**src/rtl/traffic_intersection_ctrl.sv**
```systemverilog
// traffic_intersection_ctrl: two-approach intersection scheduler with a seconds prescaler,
// a phase down-counter, pedestrian request latches and registered one-hot lamp outputs.
module traffic_intersection_ctrl #(
    parameter int CLK_PER_SEC = 50000000,
    parameter int GREEN_SEC   = 20,
    parameter int YELLOW_SEC  = 3,
    parameter int ALLRED_SEC  = 2,
    parameter int CNT_W       = 8
) (
    input  logic             clk,
    input  logic             rst_n,
    input  logic             en,
    input  logic             ped_req_ns,
    input  logic             ped_req_ew,
    output logic [2:0]       ns_light,
    output logic [2:0]       ew_light,
    output logic             walk_ns,
    output logic             walk_ew,
    output logic             sec_tick,
    output logic [CNT_W-1:0] remain
);
    localparam int PW = (CLK_PER_SEC > 1) ? $clog2(CLK_PER_SEC) : 1;
    localparam logic [PW-1:0] P_LAST = PW'((CLK_PER_SEC > 1) ? CLK_PER_SEC - 1 : 0);
    localparam logic [CNT_W-1:0] G_D = CNT_W'((GREEN_SEC  == 0) ? 1 : GREEN_SEC);
    localparam logic [CNT_W-1:0] Y_D = CNT_W'((YELLOW_SEC == 0) ? 1 : YELLOW_SEC);
    localparam logic [CNT_W-1:0] R_D = CNT_W'((ALLRED_SEC == 0) ? 1 : ALLRED_SEC);
    localparam logic [2:0] RED = 3'b100, YEL = 3'b010, GRN = 3'b001;

    typedef enum logic [2:0] {IDLE, NS_G, NS_Y, AR1, EW_G, EW_Y, AR2} state_t;

    state_t           state, state_nx;
    logic [PW-1:0]    presc, presc_nx;
    logic [CNT_W-1:0] remain_nx;
    logic             tick_nx, enter, last;
    logic             req_ns, req_ew, req_ns_nx, req_ew_nx;
    logic             walk_ns_nx, walk_ew_nx;
    logic [2:0]       ns_nx, ew_nx;

    function automatic state_t succ(input state_t s);
        case (s)
            NS_G:    succ = NS_Y;
            NS_Y:    succ = AR1;
            AR1:     succ = EW_G;
            EW_G:    succ = EW_Y;
            EW_Y:    succ = AR2;
            default: succ = NS_G;
        endcase
    endfunction

    function automatic logic [CNT_W-1:0] dur(input state_t s);
        dur = (s == NS_G || s == EW_G) ? G_D : (s == NS_Y || s == EW_Y) ? Y_D : R_D;
    endfunction

    assign last = (presc == P_LAST);

    always_ff @(posedge clk) begin
        if (!rst_n) state <= IDLE;
        else        state <= state_nx;
    end

    always_comb begin
        state_nx   = state;
        presc_nx   = presc;
        remain_nx  = remain;
        tick_nx    = 1'b0;
        enter      = 1'b0;
        req_ns_nx  = req_ns | ped_req_ns;
        req_ew_nx  = req_ew | ped_req_ew;
        walk_ns_nx = walk_ns;
        walk_ew_nx = walk_ew;
        if (!en) begin
            state_nx  = IDLE;
            presc_nx  = '0;
            remain_nx = '0;
        end else if (state == IDLE) begin
            state_nx = NS_G;
            enter    = 1'b1;
        end else begin
            presc_nx = last ? '0 : presc + 1'b1;
            if (last) begin
                tick_nx   = 1'b1;
                remain_nx = remain - 1'b1;
                // remain==0 cannot occur outside IDLE; treat it like 1 so the FSM never stalls
                if (remain == CNT_W'(1) || remain == '0) begin
                    state_nx = succ(state);
                    enter    = 1'b1;
                end
            end
        end
        if (enter) begin
            presc_nx  = '0;
            remain_nx = dur(state_nx);
        end
        if (enter && state_nx == NS_G) begin
            walk_ns_nx = req_ns | ped_req_ns;
            req_ns_nx  = 1'b0;
        end
        if (enter && state_nx == EW_G) begin
            walk_ew_nx = req_ew | ped_req_ew;
            req_ew_nx  = 1'b0;
        end
        if (state_nx != NS_G) walk_ns_nx = 1'b0;
        if (state_nx != EW_G) walk_ew_nx = 1'b0;
        ns_nx = (state_nx == NS_G) ? GRN : (state_nx == NS_Y) ? YEL : RED;
        ew_nx = (state_nx == EW_G) ? GRN : (state_nx == EW_Y) ? YEL : RED;
    end

    always_ff @(posedge clk) begin
        if (!rst_n) begin
            presc    <= '0;
            remain   <= '0;
            sec_tick <= 1'b0;
            req_ns   <= 1'b0;
            req_ew   <= 1'b0;
            walk_ns  <= 1'b0;
            walk_ew  <= 1'b0;
            ns_light <= RED;
            ew_light <= RED;
        end else begin
            presc    <= presc_nx;
            remain   <= remain_nx;
            sec_tick <= tick_nx;
            req_ns   <= req_ns_nx;
            req_ew   <= req_ew_nx;
            walk_ns  <= walk_ns_nx;
            walk_ew  <= walk_ew_nx;
            ns_light <= ns_nx;
            ew_light <= ew_nx;
        end
    end
endmodule

```
**config.mk**
```make
export PLATFORM = asap7
export DESIGN_NAME = traffic_intersection_ctrl
export DESIGN_NICKNAME = d
export VERILOG_FILES = /design/src/rtl/traffic_intersection_ctrl.sv
export SDC_FILE = /design/constraint.sdc
export NUM_CORES = 1
export LEC_CHECK = 0
export BUFFER_PORTS_ARGS = -buffer_cell BUFx4_ASAP7_75t_R
export CAP_MARGIN = 10
export CORE_MARGIN = 1.5
export CORE_UTILIZATION = 50
export CORNER = BC
export DETAILED_ROUTE_END_ITERATION = 12
export GPL_ROUTABILITY_DRIVEN = 0
export PLACE_DENSITY = 0.77
export SLEW_MARGIN = 20
export SYNTH_ARGS = -nofsm -noshare
export SYNTH_HDL_FRONTEND = slang
export SYNTH_SLANG_ARGS = --single-unit
```
**constraint.sdc**
```tcl
# times in ps, capacitances in fF
create_clock -name clk -period 500 [get_ports clk]
set_clock_uncertainty 5 [all_clocks]
set_input_delay 25 -clock clk [delete_from_list [all_inputs] [get_ports clk]]
set_output_delay 25 -clock clk [all_outputs]
set_load 1 [all_outputs]
```
-- Word-level counts from Yosys, hierarchy flattened
Cells that the tools add are included.
- bits in registers: 48
- output and inout port bits: 17
- word-level logic and storage cells: 70
- add/sub/neg operators: 2
- equality and inequality tests: 15
- muxes and demuxes: 21
- bitwise logic cells: 4
- reductions and logical operators: 16
- operators by type and width (cell ; number):
    $mux 8 ; 4
    $add 26x1->26 const B ; 1
    $eq 26x26->1 const B ; 1
    $mux 26 ; 1
    $mux 3 ; 8
    $pmux 3 s5 ; 1
    $eq 3x3->1 const B ; 4
    $reduce_or 2->1 ; 6
    $eq 3x2->1 const B ; 3
    $eq 8x1->1 const B ; 1
    $logic_not 8->1 ; 1
    $sub 8x1->8 const B ; 1
    $eq 3x1->1 const B ; 2
    $mux 1 ; 6
    $ne 3x1->1 const B ; 2
    $ne 3x3->1 const B ; 2
    $reduce_or 3->1 ; 2
    $mux 5 ; 1
    $logic_not 3->1 ; 1
    $logic_or 1x1->1 ; 3
    $logic_and 1x1->1 ; 2
    $not 1->1 ; 2
    $or 1x1->1 ; 2
    $reduce_and 2->1 ; 1

-- Depth between registers and ports, before layout
Gate-level depths: netlist of run 1.
- depth after elaboration: 11
- gate-level depth with buffers: 9

-- Worst setup path before layout of run 1
OpenSTA, ideal clock, no wires.
- kind: register -> register
- start: register state[0]
- end: register presc[21]
- arrival: 238.8 ps
- required time: 479.8 ps
- path slack: 241.0 ps
- cell stages (with the launch flop): 10
- buffers on the path: 2
- period minus slack after synthesis: 259.0 ps
- cell sequence: DFFHQNx1 BUFx6f AND3x2 BUFx6f OR4x1 OR4x2 OR3x2 OR3x1 NAND2x1 OA211x2
- word-level cells in the longest chain between the ends: 4
- ends and longest elaborated chain (what ; line ; RTL):
    from (decl) ; 31 ; state_t state, state_nx;
    from (signal assigned) ; 58 ; else state <= state_nx;
    $logic_not 3->1 * ; 75 ; end else if (state == IDLE) begin
    $mux 1 ; 75 ;
    $mux 1 ; 71 ; if (!en) begin
    $reduce_or 3->1 (no line) ; n/a ;
    to (signal assigned) ; 120 ; presc <= presc_nx;
    to (decl) ; 32 ; logic [PW-1:0] presc, presc_nx;
Mark *: on every way between the ends. The rest lies on a longest branch, timed or not.
A chain may end at the register's enable or synchronous reset.

-- Final worst setup path of run 1
Ends and elaborated chain as after synthesis.

==> results of run 1 <==
-- layout make-up --
type                       instances  area share [%]
clock buffer                       7            1.77
clock inverter                     1           0.193
inverter                          30            3.47
multi-input combinational        178            46.9
sequential                        48            37.0
tap                               60            4.62
timing repair buffer              23            6.05
-- registers in the layout, summed over array words and instances, names as in the netlist --
name,count
sec_tick,1
ew_light,3
walk_ns,1
req_ew,1
presc,26
walk_ew,1
state,3
remain,8
ns_light,3
req_ns,1
-- power by group through the flow --
stage               combinational (mW)  clock (mW)  sequential [mW]
global route                    0.0245      0.0817            0.148
detailed placement              0.0230           0            0.153
CTS                             0.0233      0.0785            0.148
finish                          0.0234      0.0772            0.148
floorplan                       0.0194           0            0.153
global placement                0.0231           0            0.153
-- repair_timing --
action / in CTS / in global routing
endpoints found under the hold margin: 2 / 1
hold buffers: 1 / 1
setup buffers: 0 / 0
resized for setup: 0 / 0
-- worst max-delay path: stages, from the launching register on --
cell and delay [ps]:
DFFHQNx1 65, AND3x2 36, OR4x1 38, OR4x2 44, OR3x2 32, OR3x1 26, NAND2x1 8, OA211x2 20
-- cell families after synthesis --
kind of cell / after synthesis / share of synthesized area, %
xor+xnor: 9 / 4.30
buf+inv: 38 / 6.24
flops: 48 / 41.3
compound gates: 47 / 15.1
simple gates: 122 / 33.1
-- metrics by stage --
stage / hold WS [ps] / setup slack [ps] / power [mW] / util, % / area [um^2]
after floorplan: 28.1 / 241 / 0.172 / - / 33.9
after global placement: 34.6 / 221 / 0.176 / 55.6 / 37.0
after detailed placement: 34.4 / 218 / 0.176 / 55.6 / 37.0
after CTS: 1.08 / 215 / 0.250 / 56.8 / 37.8
after global routing: 2.76 / 206 / 0.254 / 57.0 / 37.9
final: 4.44 / 212 / 0.248 / 57.0 / 37.9
-- metal layers --
layer	share of wire [%]	vias up
M7	0	-
M6	0	0
M5	1.7	0
M4	7.4	18
M3	46	102
M2	45	1217
M1	-	950
-- cells in the final DEF, fill, tap and decap left out, drive strengths merged --
cell / count
DFFHQN: 48
AND3: 33
INV: 31
BUF: 30
NAND2: 27
OA21: 18
OR3: 16
AND2: 13
OR2: 10
OAI21: 9
OR4: 9
AO21: 8
OA211: 8
AND4: 6
XNOR2: 6
OR5: 3
XOR2: 3
AND5: 3
NOR2: 2
AOI211: 2
AOI21: 2
-- final timing paths --
check / startpoint / endpoint / slack (ps) / depth (start not counted)
worst min register to register: req_ns$_SDFF_PP0_ / req_ns$_SDFF_PP0_ / 36 / 1
worst max register to register: state[0]$_SDFF_PN0_ / presc[21]$_SDFFE_PP0N_ / 212 / 7
worst min-delay path: en / req_ns$_SDFF_PP0_ / 4 / 3
worst max-delay path: state[0]$_SDFF_PN0_ / presc[21]$_SDFFE_PP0N_ / 212 / 7
==> summary by stage, run 1 <==
Status
The flow ran to the end, and the final reports show no timing, DRC or antenna violations.

Clocking
The cell sitting at the root of the clock tree is a BUFx2. The later-pin clock latency in the skew report is between 40 and 50 ps. The CTS buffer count is 5. The clock slew seen by the registers of the worst setup and hold paths is 33 ps. In this run the deepest clock path goes through 2 buffers. The CTS tree is done. The total number of H-tree levels is 2. For this design, the sink count on the clock tree is 48.

Global route
The global routing usage on M3 is between 10% and 20%. In the global route stage, M4 resource usage came out at 1.67%. The first global-routing pass estimated 913 um of wire.

Entering global routing, the biggest net connects 16 pins. The overflow left after global routing is 0. Global routing consumed, on the M2 layer, 13.4% of the routing resources. In this run the most used layer during global routing was M2. The total global routing track utilization is 5.52%. The via count of the first global-routing pass is 2,029.

Critical path
The sort of element at the start of the critical path is a flip-flop. STA puts the critical path data arrival time at between 300 and 400 ps. For the worst setup path, the data required time is ~530 ps. STA classifies the critical path endpoint as a flip-flop. In this run the worst path has a maximum fanout of 10.

The type of the worst setup path is reg2reg.

Power and ir drop
In this run the power spent charging and discharging nets is between 0.05 and 0.06 mW. The clock network accounts for 31.1% of the total power. The share of total power dissipated in combinational logic is approximately a tenth. Summed over all cells, the static leakage comes to 23.9 nW. Registers are responsible for 59.5% of the overall power.

Internal power comes to around 0.19 mW. Across the VDD grid, the largest voltage drop is 0.00145 V. Power spread over the standard cell area amounts to 6560 nW/um^2.

The switching portion of total power is 24.0%.

Routing
The routed length on M4 is around 40 um. The routed design has around 540 um of wire. For this block, wires on M2 add up to 240 um. The detailed-router iteration count before antenna repair is 3. Dividing the detail-routed wire length by the instance count gives roughly 1.6 um. The DRC marker count from the first detailed-route iteration is between 40 and 50.

The detail route stage leaves a number of antenna-violating nets equal to 0. The routed via count divided by cell count is around 6.6. For this run, design rule violations remaining after detail routing come to 0. The total number of vias is 2,287. The routed design uses ~250 um of M3 wire.

Cells and area
The total inserted antenna cells is 0. The area used by multi-input combinational logic is 17.8 um^2. For this run, the number of standard cells in the final layout without fillers is 347.

After filler insertion, the fill cell instance count of the layout stands at 352. Compared with the post-synthesis result, the final layout area differs by 11.7%. The net count of the finished layout is 291.

The fraction of layout cells with a size suffix above 1 is 32.1%. The sequential cells in the finished layout cover a total of 14.0 um^2.

Yosys
The number of instances in the synthesized netlist is 264. The area of the mapped netlist is about 34 um^2. The count of synthesis-stage warnings from yosys is 1. Counting instances in the post-synthesis netlist gives the leading cell types as DFFHQNx1 (48), AND3x1 (31), INVx1 (30), NAND2x1 (27), OA21x2 (18). After synthesis, the largest area contributor takes up roughly two fifths of total cell area. By area the synthesized netlist is led by DFFHQNx1 (41%), AND3x1 (8.0%), NAND2x1 (7.0%). The synthesized area per cell is around 0.13 um^2. The net count of the mapped netlist is 269. The async set-reset flop share out of synthesis is 0%. The netlist uses 27 different library cells.

The main flop type after synthesis is DFFHQNx1. The share of synthesized area occupied by flip-flops and latches is 41.3%. Summed over all instances, the cell type with the most area after synthesis is DFFHQNx1. Yosys instantiated no cell more often than DFFHQNx1. After synthesis the netlist holds a flip-flop and latch count of 48.

Timing
The post-route fraction of the period consumed by the critical path is 57.5%. The number of max-slew violations in the final report is 0. The total of endpoints with negative setup slack in the final report is 0. The peak clock frequency supported by timing is approximately 3500 MHz. After routing, the total negative slack on setup checks comes to 0 ps. The worst pin sits at a relative slew slack of 74.9%. For the pin with the worst max-slew slack, the measured transition is between 80 and 90 ps. Setup repair after global routing left no endpoint under its margin.

The count of endpoints failing hold in the final timing report is 0. The post-route minimum period is 288 ps.

Floorplan
During I/O placement, the number of pins put on the boundary was 22. The floorplan has 30 rows. Measured along the x axis, the die boundary spans 11.2 um. The floorplan step set the die height to 11.2 um.

The core area is 66.5 um^2. The initial utilization of the core area, before any placement, comes to 51.0%. The die area is approximately 130 um^2.

Place
The number of buffers added on ports is 21. Summed over all nets, the half-perimeter wirelength after detailed placement is 394 um. The number of cells in the design after placement is 337.

Hold path
The class of the most critical hold timing path is in2reg.

Flow run
The number of maximum-capacitance violations is 0.
No activity file was read; power rests on OpenSTA's default activity.
==> inputs of run 2 (changes only) <==
Settings changed: PLACE_DENSITY 0.77 to 0.8.
Clock period 500 ps to 238 ps, I/O delays scaled along.
==> run 2 against run 1 <==
  * The flow now finishes with violations (setup timing)
  * Utilization rose by 7.0 points
  * Total power rose by 130%
  * Design area rose by 12%
  * Combinational power rose by 130%
==> summary by stage, run 2 (synthesis results as in run 1) <==
Clocking
The CTS buffer count is 5 (unchanged). The TritonCTS sink count came to 48 (unchanged). The total number of H-tree levels is 2 (unchanged). The clock slew seen by the registers of the worst setup and hold paths is 32 ps (about the same). The buffer levels on the longest clock path is 2 (unchanged). TritonCTS built the clock tree. CTS placed an instance of BUFx2 at the clock tree root.

The later-pin clock latency in the skew report was 42 ps (about the same).

Timing
The setup slack after layout is -0.443 ps (-213 ps). The actual transition at the worst max-transition pin came to 46.9 ps (-33.2 ps). The total of endpoints with negative setup slack in the final report was 2 (+2). The post-route fraction of the period consumed by the critical path is 100% (+43 points). The post-route minimum period is 238 ps (-49.2 ps). The worst-case headroom to the max-slew limit is 85.3% (+10 points). Setup repair after global routing could not meet its margin everywhere. The sum of negative setup slack is -0.576 ps (-0.576 ps). The peak clock frequency supported by timing was 4190 MHz (+21%). The count of endpoints failing hold in the final timing report came to 0 (unchanged).

The number of max-slew violations in the final report came to 0 (unchanged).

Routing
The routed length on M2 is 240 um (unchanged). The routed length on M4 was 47 um (+18%). The uppermost signal routing layer after detailed routing is M5. The post-route antenna net violation count is 0 (unchanged). The M3 wire length was 280 um (+13%).

The detailed-route wire length was 585 um (+8.7%). The average wire per standard cell was 1.49 um (-3.7%). The detailed-router iteration count before antenna repair came to 3 (unchanged). The DRC marker count from the first detailed-route iteration is 40 (-17%). The residual DRC count came to 0 (unchanged).

The total number of vias came to 2,483 (+8.6%). The routed via count divided by cell count is 6.33 (-3.9%).

Cells and area
The combined flip-flop and latch cell area is 14.0 um^2 (unchanged). The number of fillers in the final layout is 357 (+1.4%). The final layout net count is 336 (+15%).

The fraction of layout cells with a size suffix above 1 is 42.8% (+11 points). In the layout the commonest cells are DFFHQNx1 (48), BUFx3 (38), INVx1 (30), AND3x1 (30), NAND2x1 (27). The final cell area excluding filler cells is 42.5 um^2 (+12%). The total inserted antenna cells is 0 (unchanged). The end-of-flow core utilization is 64.0% (+7.0 points).

The number of non-filler instances in the completed layout is 392 (+13%). The register bank with the most flops is presc. The leading cell type in the layout, fill and taps excluded is DFFHQNx1. The area used by multi-input combinational logic is 18.1 um^2 (+2.1%). The number of flip-flops in the largest register came to 26 (unchanged). The largest registers in the layout are presc: 26 flops, remain: 8 flops.

From synthesis to final layout, the design area changed by 25.5%.

Critical path
The largest incremental delay on the critical path was 43 ps (-23 ps). STA classifies the critical path startpoint as a flip-flop. The required time of the worst setup path is 265 ps (-262 ps). The critical path's most frequent cell is OR4x1.

The slowest cell on the critical path is DFFHQNx1. Traced cell by cell, the critical path runs through OR4x1 > OR4x1 > OR3x2 > OR4x1 > OR3x1 > NAND2x1 > AND3x1. STA classifies the critical path endpoint as a flip-flop.

The type of the worst setup path is reg2reg. The maximum fanout along the worst path is 4 (-6). The data arrival at the endpoint of the critical path was 266 ps (-49 ps).

Place
The number of cells in the design after placement came to 372 (+10%). The post-detailed-placement cell area is 40.3 um^2 (+9.0%). The setup slack at placement is -6.50 ps (-225 ps). The half-perimeter wire length after detailed placement came to 442 um (+12%). The number of buffers added on ports is 21 (unchanged).

Global route
The total global routing track utilization is 5.91% (+0.39 points). The via count of the first global-routing pass is 2,351 (+16%). The overflow left after global routing is 0 (unchanged). The largest net degree at the start of global routing is 16 (unchanged). The wire length of the first global-routing pass came to 984 um (+7.8%).

Status
The checks that failed: setup timing. The run finished, with violations left.

Floorplan
The die boundary height is 11.2 um (unchanged). The initial core utilization is 51.0% (unchanged). The die area is 126 um^2 (unchanged). The number of placed I/O pins was 22 (unchanged). The horizontal die dimension is 11.2 um (unchanged). The number of core rows is 30 (unchanged). The core area was 66.5 um^2 (unchanged).

Hold path
The class of the most critical hold timing path is in2reg.

Power and ir drop
The ratio of total power to cell area was 13,200 nW/um^2 (+100%). The total leakage power is 31.1 nW (+30%). The maximum vdd drop was 0.00386 V (+170%).

Flow run
The number of maximum-capacitance violations came to 0 (unchanged).
[run 2: changes by cell type in the layout (fill, tap and decap cells not counted), moves of 2 or more]
cell / before / now
BUFx3: 0 / 38
BUFx2: 8 / 12
OR3x1: 15 / 13
OR3x2: 1 / 3
BUFx6f: 0 / 3
[run 2: power breakdown]
part	internal [mW]	leakage (nW)	total (mW)	switching (mW)
Combinational	0.0288	22.5	0.0547	0.0259
Clock	0.100	0.805	0.199	0.0990
Sequential	0.306	7.82	0.309	0.00335
[run 2: final timing paths]
check	cells after the start	startpoint	slack (ps)	to
worst min-delay path	4	en	4	req_ns$_SDFF_PP0_
worst min register to register	1	req_ns$_SDFF_PP0_	36	req_ns$_SDFF_PP0_
worst max register to register	7	presc[2]$_SDFFE_PP0N_	-0.4	presc[16]$_SDFFE_PP0N_
worst max-delay path	7	presc[2]$_SDFFE_PP0N_	-0.4	presc[16]$_SDFFE_PP0N_
[run 2: timing repair]
| item | CTS | global route |
|---|---|---|
| endpoints found under the hold margin | 10 | 1 |
| endpoints found under the setup margin | 4 | 11 |
| resized for setup | 1 | 6 |
| hold buffers | 5 | 1 |
| setup buffers | 2 | 4 |
| pin swaps | 5 | 2 |
[run 2: worst max-delay path: cells and delay by family, from the launching register on]
family,cells,cell delay [ps]
DFF,1,43
and+or+nand+nor,7,181
[run 2: final cells by class]
| cell class | instances | share of cell area (%) |
|---|---|---|
| flip-flops and latches | 48 | 32.9 |
| clock buffers | 8 | 2.33 |
| multi-input cells | 178 | 42.6 |
| inverters | 30 | 3.09 |
| well taps | 60 | 4.11 |
| repair buffers | 68 | 14.9 |
[run 2: through the flow]
step,power (mW),hold WS (ps)
after floorplan,0.362,15.0
after global placement,0.373,32.2
after detailed placement,0.373,31.9
after CTS,0.564,0.399
after global routing,0.576,2.23
final,0.563,3.71
[run 2: layer usage]
layer	GRT usage [%]	vias to the layer above
M1	-	1040
M2	13.2	1319
M3	11.9	107
M4	1.83	17
M5	1.83	0
M6	0	0
M7	0	-
